$ cat config.mk
export PLATFORM = asap7
export DESIGN_NAME = nbit_serializer
export DESIGN_NICKNAME = d
export VERILOG_FILES = /design/src/rtl/nbit_serializer_pkg.sv /design/src/rtl/nbit_shift_reg.sv /design/src/rtl/nbit_serializer.sv
export SDC_FILE = /design/constraint.sdc
export NUM_CORES = 1
export LEC_CHECK = 0
export ABC_AREA = 1
export BUFFER_PORTS_ARGS = -buffer_cell BUFx2_ASAP7_75t_R
export CORE_ASPECT_RATIO = 0.5
export CORE_MARGIN = 1
export CORE_UTILIZATION = 50
export CORNER = TC
export DETAILED_ROUTE_END_ITERATION = 12
export PLACE_DENSITY_LB_ADDON = 0.3
export SLEW_MARGIN = 20
export SYNTH_ARGS = -nofsm -noshare
export SYNTH_HDL_FRONTEND = slang
export SYNTH_SLANG_ARGS = --single-unit
$ cat constraint.sdc
# times in ps, capacitances in fF
create_clock -name clk -period 540 [get_ports clk]
set_input_delay 27 -clock clk [delete_from_list [all_inputs] [get_ports clk]]
set_output_delay 27 -clock clk [all_outputs]
set_load 5 [all_outputs]
$ cat src/rtl/nbit_serializer_pkg.sv
// Shared definitions for the N-bit serializer: FSM state encoding.
package nbit_serializer_pkg;

   typedef enum logic [1:0] {
      IDLE   = 2'd0,
      SHIFT  = 2'd1,
      PARITY = 2'd2
   } state_t;

endpackage

$ cat src/rtl/nbit_shift_reg.sv
// Parallel-load, shift-right register with enable and synchronous reset.
// Only bit 0 leaves the block; upper bits feed it one step at a time.
module nbit_shift_reg #(
   parameter int WIDTH = 32
) (
   input  logic             clk,
   input  logic             reset,
   input  logic             load,
   input  logic             shift,
   input  logic [WIDTH-1:0] load_data,
   output logic             lsb
);

   logic [WIDTH-1:0] data_reg;
   logic [WIDTH-1:0] data_next;

   // Load takes priority over shift so a back-to-back word replaces the old one
   for (genvar gi = 0; gi < WIDTH; gi++) begin : g_bit
      logic from_left;
      if (gi == WIDTH - 1) begin : g_top
         assign from_left = 1'b0;
      end else begin : g_mid
         assign from_left = data_reg[gi+1];
      end
      assign data_next[gi] = load ? load_data[gi] : (shift ? from_left : data_reg[gi]);
   end

   always_ff @(posedge clk) begin
      if (reset) begin
         data_reg <= '0;
      end else begin
         data_reg <= data_next;
      end
   end

   assign lsb = data_reg[0];

endmodule

$ cat src/rtl/nbit_serializer.sv
// LSB-first word serializer with first/last framing and global stall.
// Define NBIT_SERIALIZER_PARITY_EN to append an even-parity bit to each frame.
module nbit_serializer
   import nbit_serializer_pkg::*;
#(
   parameter int WIDTH = 32
) (
   input  logic             clk,
   input  logic             reset,
   input  logic             en,
   input  logic             in_valid,
   input  logic [WIDTH-1:0] in_data,
   output logic             in_ready,
   output logic             ser_out,
   output logic             ser_valid,
   output logic             ser_first,
   output logic             ser_last
);

   localparam int CNT_W = (WIDTH > 1) ? $clog2(WIDTH) : 1;
   localparam logic [CNT_W-1:0] CNT_LAST = CNT_W'(WIDTH - 1);

   state_t           state_reg, state_next;
   logic [CNT_W-1:0] cnt_reg, cnt_next;
   logic             accept;
   logic             at_last;
   logic             shift_en;
   logic             data_bit;
   logic             parity_bit;

`ifdef NBIT_SERIALIZER_PARITY_EN
   localparam bit HAS_PARITY = 1'b1;
   logic parity_reg;

   always_ff @(posedge clk) begin
      if (reset) begin
         parity_reg <= 1'b0;
      end else if (accept) begin
         parity_reg <= ^in_data;
      end
   end

   assign parity_bit = parity_reg;
`else
   localparam bit HAS_PARITY = 1'b0;
   assign parity_bit = 1'b0;
`endif

   assign at_last  = (state_reg == SHIFT) && (cnt_reg == CNT_LAST);
   assign in_ready = en & ((state_reg == IDLE) | (at_last & !HAS_PARITY) | (state_reg == PARITY));
   assign accept   = in_valid & in_ready;
   assign shift_en = en & (state_reg == SHIFT) & !accept;

   nbit_shift_reg #(.WIDTH(WIDTH)) u_shift (
      .clk       (clk),
      .reset     (reset),
      .load      (accept),
      .shift     (shift_en),
      .load_data (in_data),
      .lsb       (data_bit)
   );

   always_ff @(posedge clk) begin
      if (reset) begin
         state_reg <= IDLE;
         cnt_reg   <= '0;
      end else begin
         state_reg <= state_next;
         cnt_reg   <= cnt_next;
      end
   end

   always_comb begin
      state_next = state_reg;
      cnt_next   = cnt_reg;
      if (en) begin
         case (state_reg)
            IDLE: begin
               cnt_next = '0;
               if (accept) state_next = SHIFT;
            end
            SHIFT: begin
               if (cnt_reg == CNT_LAST) begin
                  cnt_next = '0;
                  if (HAS_PARITY)  state_next = PARITY;
                  else if (accept) state_next = SHIFT;
                  else             state_next = IDLE;
               end else begin
                  cnt_next = cnt_reg + 1'b1;
               end
            end
            PARITY: begin
               cnt_next   = '0;
               state_next = accept ? SHIFT : IDLE;
            end
            default: begin
               cnt_next   = '0;
               state_next = IDLE;
            end
         endcase
      end
   end

   always_comb begin
      ser_out = 1'b0;
      case (state_reg)
         SHIFT:   ser_out = data_bit;
         PARITY:  ser_out = parity_bit;
         default: ser_out = 1'b0;
      endcase
   end

   assign ser_valid = en & (state_reg != IDLE);
   assign ser_first = ser_valid & (state_reg == SHIFT) & (cnt_reg == '0);
   assign ser_last  = ser_valid & ((at_last & !HAS_PARITY) | (state_reg == PARITY));

endmodule

==> results of run 1 <==
## power groups by stage
stage / registers (mW) / logic (mW) / clock network [mW]
after floorplan: 0.0979 / 0.0424 / 0
after global placement: 0.0983 / 0.0447 / 0
after detailed placement: 0.0984 / 0.0453 / 0
after CTS: 0.0950 / 0.0493 / 0.0575
after global routing: 0.0953 / 0.0519 / 0.0597
final: 0.0950 / 0.0493 / 0.0571
## logic make-up after synthesis
group	share of synthesized area, %
AO/OA/AOI/OAI	45.6
buffers and inverters	13.7
flip-flops	34.0
AND/OR/NAND/NOR	6.67
## cell type report
cell class                      count  share of cell area, %
Timing Repair Buffer               74                   14.5
Multi-Input combinational cell    157                   45.4
Tap cell                           40                   3.11
Sequential cell                    38                   29.6
Clock buffer                        8                   2.41
Inverter                           42                   5.06
## metrics by stage
step	utilization (%)	cell area [µm²]
2_1_floorplan	-	32.6
3_3_place_gp	55.9	34.2
3_5_place_dp	55.9	34.2
4_1_cts	61.2	37.5
5_1_grt	61.2	37.5
6_report	61.2	37.5
## final timing paths
check,from,endpoint,cells after the start
worst max-delay path,cnt_reg[0],in_ready,5
worst min-delay path,in_data[15],u_shift.data_reg[15],4
worst max register to register,cnt_reg[0],u_shift.data_reg[13],6
worst min register to register,u_shift.data_reg[23],u_shift.data_reg[22],3
## layer usage
| layer | part of all wire (%) | GRT usage [%] | vias up |
|---|---|---|---|
| M4 | 7.4 | 2.39 | 38 |
| M3 | 45 | 13.0 | 107 |
| M7 | 0 | 0 | - |
| M5 | 6.5 | 3.02 | 0 |
| M1 | - | - | 975 |
| M6 | 0 | 0 | 0 |
| M2 | 41 | 14.8 | 1214 |
## critical path, cell delays in order, from the launching register on
cell	delay, ps
DFFHQNx1	75
NOR2x2	30
NAND2x1	22
OA21x2	94
NOR2x1	41
BUFx2	39
## synthesized netlist by cell type (all sizes together)
master	instances	share of area, %
OAI21	32	11
AO32	1	0.36
AND4	1	0.31
AO21	33	8.9
INV	42	5.8
OA21	4	1.3
NOR2	6	2.0
NOR3	1	0.49
DFFHQN	38	34
AOI21	66	24
NAND2	7	1.9
OR3	1	0.27
AND2	2	0.72
BUF	21	7.9
NAND3	1	0.49
AND3	2	0.54
## repair_timing
item                                   4_1_cts  5_1_grt
endpoints found under the hold margin       32        0
hold buffers                                32        0
gates resized for setup                      0        0
==> metrics, run 1 <==
syn_nets=294; P_int=141 µW; first-pass GRT wire length=929 µm; setup bufs post-CTS=0; M2 Wirelength=221 µm; Synth warnings=1; Comb pwr share=24.5%; Core Area=61.2 µm²; Final Cycle Share=71.4%; storage element area=11.1 µm²; Diodes inserted=0; worst relative slew slack=39.6%; largest net degree at the start of global routing=65; antenna viol nets, final=0; placed insts=319; drt drc=0; worst-case clock buffer depth=2; H-tree levels=2; max FFs per register=32; worst setup path category=reg2out; final worst setup slack=154 ps; Final Critical Period=386 ps; crit path DAT=359 ps; multi-input logic area=17.0 µm²; clock insertion delay at the later pin of the skew report=56 ps; dpl ws=213 ps; setup TNS=0 ps; total power=201 µW; CTS tree=built; Synth Instances=258; drt initial violations=46; Final Setup Violations=0; Layout area overhead=15.1%; post-DP HPWL=363 µm; VDD IR-drop max=0.00192 V; Die ar.=103 µm²; share of cells above drive strength 1=28.8%; global-route usage over all layers=6.75%; Final Slew Violations=0; CTS Sinks=38; DR WL M3=243 µm; WL final=540 µm; Avg WL per Cell=1.50 µm; Port-buffer cells=40; nature of the critical path startpoint=register; most frequent cells in the layout=BUFx2, AOI21x1, INVx1; final cell count without fillers=359; Fin. Hold Viols=0; total grt overflow=0; Post-Syn Area=32.6 µm²; flops & latches, synth=38; DIE WIDTH=13.4 µm; sw power=60.4 µW; max-cap viol count=0; Flop pwr share=47.2%; Hold WS=8.47 ps; actual slew at the worst max-slew pin=193 ps; Crit Path Max Fanout=32; routability cong.=0.510; number of distinct library cells after synthesis=23; vias in the first global route=2319; Root Buffer=BUFx4; M4 WL=40 µm; starting density of the core=53.2%; Clock Skews=3.24 ps; DR vias=2334; Net Sw Frac=30.0%; sequential area share after synthesis=34.0%; cell leakage power=28.8 nW; f_max=2590 MHz; CP endpoint kind=output port; syn_area_per_cell=0.126 µm²; run status=finished clean; PD cells=5370 mW/mm²; Die H=7.71 µm; fin nets=354; cts bufs inserted=5; flop2flop setup slack=210 ps; most common cell after layout, fill and taps aside=BUFx2; row cnt=20; unrepaired setup endpoints after global routing=no; Fillers=330; drt pass-1 iters=2; worst hold path type=in2reg; clock share of power=28.4%; vias per inst=6.50; Clk pin slew, worst setup/hold paths=23 ps; num ports=41; Worst Path Required=513 ps
(Power assumes the default switching activity.)
==> inputs of run 2 (changes only) <==
- ABC_AREA: 1 -> 0
- clock period: 540 -> 330 ps (I/O delays scaled with it)
==> metrics, run 2 <==
slowest stage cell on the critical path=DFFHQNx1; syn_nets=295 (+0.34%); unrepaired setup endpoints after global routing=no; Compound-Gate Fraction of Synth Area=5.63% (-40 points); global-route usage over all layers=6.59% (-0.15 points); sequential area share after synthesis=36.9% (+2.9 points); row cnt=20 (unchanged); cell leakage power=28.3 nW (-2.0%); run status=finished clean; Synth warnings=1 (unchanged); Synth area leader=DFFHQNx1; area share of and/or/nand/nor cells after synthesis=46.0% (+39 points); Global Route M2 Usage=15.7% (+0.91 points); post-layout utilization of the core=58.0% (-3.2 points); worst-path cell chain=INVx2 -> OAI21x1 -> BUFx10 -> OR3x1 -> AND4x2; ys async rst share=0% (unchanged); largest stage delay on the critical path=72 ps (-21 ps); nature of the critical path startpoint=register; CP endpoint kind=register; most frequent cells in the layout=OR3x1, BUFx2, DFFHQNx1; WL final=512 µm (-5.2%); cts bufs inserted=5 (unchanged); number of distinct library cells after synthesis=24 (+4.3%); clock insertion delay at the later pin of the skew report=55 ps (about the same); CTS Sinks=38 (unchanged); crit path DAT=318 ps (-40 ps); syn_area_per_cell=0.116 µm² (-8.1%); reg-to-reg startpoint=state_reg[0]; worst relative slew slack=62.4% (+23 points); final worst setup slack=55.4 ps (-98.8 ps); Post-Syn Area=30.0 µm² (-7.8%); dpl ws=64.5 ps (-148 ps); total power=313 µW (+56%); Diodes inserted=0 (unchanged); Hold Path End=u_shift.data_reg[7]; VDD IR-drop max=0.00472 V (+150%); drt initial violations=97 (+110%); actual slew at the worst max-slew pin=120 ps (-72.8 ps); Hold Startpoint=in_data[7]; vias in the first global route=2103 (-9.3%); max-cap viol count=0 (unchanged); CP Buf/Inv Count=2 (+1); Crit Path Max Fanout=94 (+190%); Final Cycle Share=83.2%; Worst Path Required=374 ps (-139 ps); hold path depth=3 (-1); largest family of logic cells by synthesized area=simple AND/OR/NAND/NOR gates; setup TNS=0 ps (unchanged); Final Slew Violations=0 (unchanged); total grt overflow=0 (unchanged); share of cells above drive strength 1=32.9% (+4.0 points); H-tree levels=2 (unchanged); worst-case clock buffer depth=2 (unchanged); Final Critical Period=275 ps; Layout area overhead=13.8%; Avg WL per Cell=1.53 µm (+1.6%); antenna viol nets, final=0 (unchanged); most used flip-flop cell after synthesis=DFFHQNx1; num ports=41 (unchanged); CTS tree=built; flops & latches, synth=38 (unchanged); Die ar.=96.9 µm² (-6.2%); PD cells=9170 mW/mm² (+71%); Synth top cells by count=OR3x1, DFFHQNx1, INVx1, NAND2x1, AND4x2; placed insts=324 (+1.6%); first-pass GRT wire length=861 µm (-7.3%); Final Setup Violations=0 (unchanged); busiest grt layer=M2; XOR/XNOR Fraction of Synth Area=0% (unchanged); worst hold path type=in2reg; Clock Skews=2.74 ps (-0.498 ps); fin nets=330 (-6.8%); setup bufs post-CTS=0 (unchanged); CP top delay family=flip-flops; worst setup path category=reg2reg; post-DP HPWL=344 µm (-5.3%); Core Area=58.9 µm² (-3.8%); most common cell after layout, fill and taps aside=OR3x1; Root Buffer=BUFx4; final cell count without fillers=335 (-6.7%); f_max=3640 MHz; drt drc=0 (unchanged); most frequent cell after synthesis=OR3x1; Port-buffer cells=40 (unchanged); DR vias=2249 (-3.6%); flop2flop setup slack=55 ps (-154 ps); drt pass-1 iters=3 (+1); vias per inst=6.71 (+3.3%); M3 Track Usage GR=12.2% (-0.80 points); worst reg2reg endpoint=u_shift.data_reg[5]; post-CTS sizing=0 (unchanged); DIE WIDTH=13.0 µm (-3.4%); Clk pin slew, worst setup/hold paths=23 ps (about the same); Yosys top cell area share=36.9% (+2.9 points); leading post-synthesis cells by cell area=DFFHQNx1, OR3x1, AND4x2; GR M4 Demand/Resource=2.33% (-0.060 points); max FFs per register=32 (unchanged); Die H=7.48 µm (-2.9%); FF-to-FF path depth=5 (-1); Adder-Cell Fraction of Synth Area=0% (unchanged); Fin. Hold Viols=0 (unchanged); routability cong.=0.497 (-2.5%); starting density of the core=51.0% (-2.2 points); largest net degree at the start of global routing=95 (+46%); Synth Instances=259 (+0.39%)
## run 2: area by class of cell
| class | count | area [µm²] |
|---|---|---|
| fillers | 318 | 24.7 |
| multi-input cells | 161 | 15.5 |
| flip-flops and latches | 38 | 11.1 |
| repair buffers | 50 | 3.86 |
| inverters | 38 | 1.68 |
| well taps | 40 | 1.17 |
| clock buffers | 8 | 0.904 |
## run 2: layer usage
layer / share of wire, % / up-vias / wire (µm)
M2: 41 / 1172 / 209
M4: 7.8 / 30 / 40
M5: 4.1 / 0 / 21
M7: 0 / - / 0
M6: 0 / 0 / 0
M3: 47 / 101 / 240
M1: - / 946 / -
## run 2: report_power, final
part           internal (mW)  switching [mW]
clock                 0.0485          0.0443
combinational         0.0328          0.0316
sequential             0.149         0.00724
## run 2: cell families (layout without fill, tap and decap cells)
kind of cell,Yosys count,count (layout)
buffers and inverters,60,96
AOI/OAI and AO/OA,15,15
DFF,38,38
and+or+nand+nor,146,146
## run 2: worst max path at each step
stage	start	slack (ps)	cells after the start	end
2_1_floorplan	cnt_reg[1]	79	6	u_shift.data_reg[0]
3_3_place_gp	cnt_reg[3]	70	5	u_shift.data_reg[14]
3_5_place_dp	cnt_reg[3]	64	5	u_shift.data_reg[0]
4_1_cts	cnt_reg[1]	58	5	ser_last
5_1_grt	cnt_reg[1]	53	5	ser_last
6_report	state_reg[0]	55	5	u_shift.data_reg[5]
## run 2: what timing repair did
action,CTS,global route
endpoints found under the setup margin,0,0
hold buffers,3,0
hold endpoints to repair,5,0
## run 2: metrics by stage
| step | hold WS (ps) | cell area [µm²] |
|---|---|---|
| detailed placement | 39.9 | 33.1 |
| global route | 0.132 | 34.2 |
| CTS | 0.510 | 34.2 |
| finish | 1.68 | 34.2 |
| global placement | 39.6 | 33.1 |
| floorplan | 36.7 | 30.0 |
## run 2: worst reg2reg max path: cells and delay by family (launching register included)
kind | cells | stage delay [ps]
flops | 1 | 72
simple gates | 2 | 98
compound gates | 1 | 22
buf+inv | 2 | 72
==> inputs of run 3 (changes only) <==
- clock period: 330 -> 270 ps (I/O delays scaled with it)
==> metrics, run 3 (synthesis gave the netlist of run 2 again) <==
PD cells=10600 mW/mm² (+15%); DIE WIDTH=13.0 µm (unchanged); CTS Sinks=38 (unchanged); nature of the critical path startpoint=register; worst-case clock buffer depth=2 (unchanged); Core Area=58.9 µm² (unchanged); Die H=7.48 µm (unchanged); run status=finished clean; largest net degree at the start of global routing=54 (-43%); Layout area overhead=23.5%; row cnt=20 (unchanged); reg-to-reg startpoint=state_reg[0]; first-pass GRT wire length=922 µm (+7.1%); vias per inst=6.39 (-4.8%); antenna viol nets, final=0 (unchanged); crit path DAT=246 ps (-72 ps); unrepaired setup endpoints after global routing=no; drt initial violations=89 (-8.2%); Final Cycle Share=96.2%; post-DP HPWL=356 µm (+3.5%); worst reg2reg endpoint=u_shift.data_reg[18]; timing startpoint of the critical path=cnt_reg[1]; Port-buffer cells=40 (unchanged); clock insertion delay at the later pin of the skew report=56 ps (about the same); actual slew at the worst max-slew pin=86.8 ps (-33.5 ps); max FFs per register=32 (unchanged); Fin. Hold Viols=0 (unchanged); CP endpoint kind=output port; global-route usage over all layers=7.07% (+0.48 points); Final Critical Period=260 ps; Die ar.=96.9 µm² (unchanged); CTS tree=built; worst setup path category=reg2out; cts bufs inserted=5 (unchanged); cell leakage power=31.8 nW (+12%); VDD IR-drop max=0.00589 V (+25%); vias in the first global route=2308 (+9.7%); drt pass-1 iters=3 (unchanged); routability cong.=0.509 (+2.5%); max-cap viol count=0 (unchanged); most frequent cells in the layout=BUFx2, OR3x1, DFFHQNx1; FF-to-FF path depth=5 (unchanged); most common cell after layout, fill and taps aside=BUFx2; multi-input logic area=15.5 µm² (unchanged); H-tree levels=2 (unchanged); setup TNS=0 ps (unchanged); Crit Path Max Fanout=7 (-93%); num ports=41 (unchanged); DR vias=2378 (+5.7%); post-layout utilization of the core=63.0% (+4.9 points); f_max=3850 MHz; Final Slew Violations=0 (unchanged); Worst Path Required=257 ps (-117 ps); Root Buffer=BUFx4; Fillers=350 (+10%); Avg WL per Cell=1.45 µm (-5.4%); worst hold path type=in2reg; Diodes inserted=0 (unchanged); Hold WS=1.05 ps (-0.633 ps); fin nets=367 (+11%); Clk pin slew, worst setup/hold paths=22 ps (about the same); Final Setup Violations=0 (unchanged); flop2flop setup slack=27 ps (-29 ps); WL final=538 µm (+5.1%); Clock Skews=3.13 ps (+0.390 ps); storage element area=11.1 µm² (unchanged); total grt overflow=0 (unchanged); Critical Path End=ser_last; worst relative slew slack=72.9% (+10 points); drt drc=0 (unchanged); starting density of the core=51.0% (unchanged); share of cells above drive strength 1=40.4% (+7.5 points)
run 3: layout make-up:
class                   count  area share, %
clock buffers               8           2.44
inverters                  38           4.52
flip-flops and latches     38           29.9
repair buffers             87           18.2
multi-input cells         161           41.8
well taps                  40           3.14
run 3: per-layer routing:
metal / wire length [µm] / part of all wire [%] / vias up / global-route usage [%]
M7: 0 / 0 / - / 0
M6: 0 / 0 / 0 / 0
M5: 27 / 5.0 / 0 / 2.97
M4: 35 / 6.5 / 34 / 2.25
M3: 263 / 49 / 94 / 13.9
M2: 210 / 39 / 1230 / 15.5
M1: - / - / 1020 / -
run 3: timing repair:
action / CTS / global route
setup endpoints to repair: 1 / 0
setup buffers: 1 / 0
endpoints found under the hold margin: 33 / 2
resized for setup: 0 / 0
hold buffers: 32 / 2
run 3: worst min path at each step:
stage / slack (ps) / cells past startpoint / to / from
final: 1 / 4 / cnt_reg[4] / reset
after global routing: 0.5 / 3 / u_shift.data_reg[21] / in_data[21]
after CTS: 0.02 / 4 / cnt_reg[4] / reset
after detailed placement: 37 / 2 / cnt_reg[2] / reset
after global placement: 36 / 2 / cnt_reg[2] / reset
after floorplan: 34 / 2 / cnt_reg[2] / reset
run 3: metrics by stage:
step	setup slack, ps	area (µm²)	total power, mW	instances
final	10.2	37.1	0.392	372
after global routing	4.37	37.1	0.404	372
after CTS	10.2	36.9	0.393	370
after detailed placement	28.9	33.6	0.277	329
after global placement	29.2	33.6	0.275	329
after floorplan	19.0	30.0	0.263	259
run 3: power breakdown:
group          switching, mW  internal [mW]
Clock                 0.0548         0.0593
Combinational         0.0412         0.0465
Sequential           0.00830          0.182
Total                  0.104          0.288
run 3: worst max-delay path, cell delays in order, from the launching register on:
cell and delay (ps):
DFFHQNx1 55, BUFx3 29, OR3x1 34, NOR2x1 16
AND3x1 27, BUFx2 28
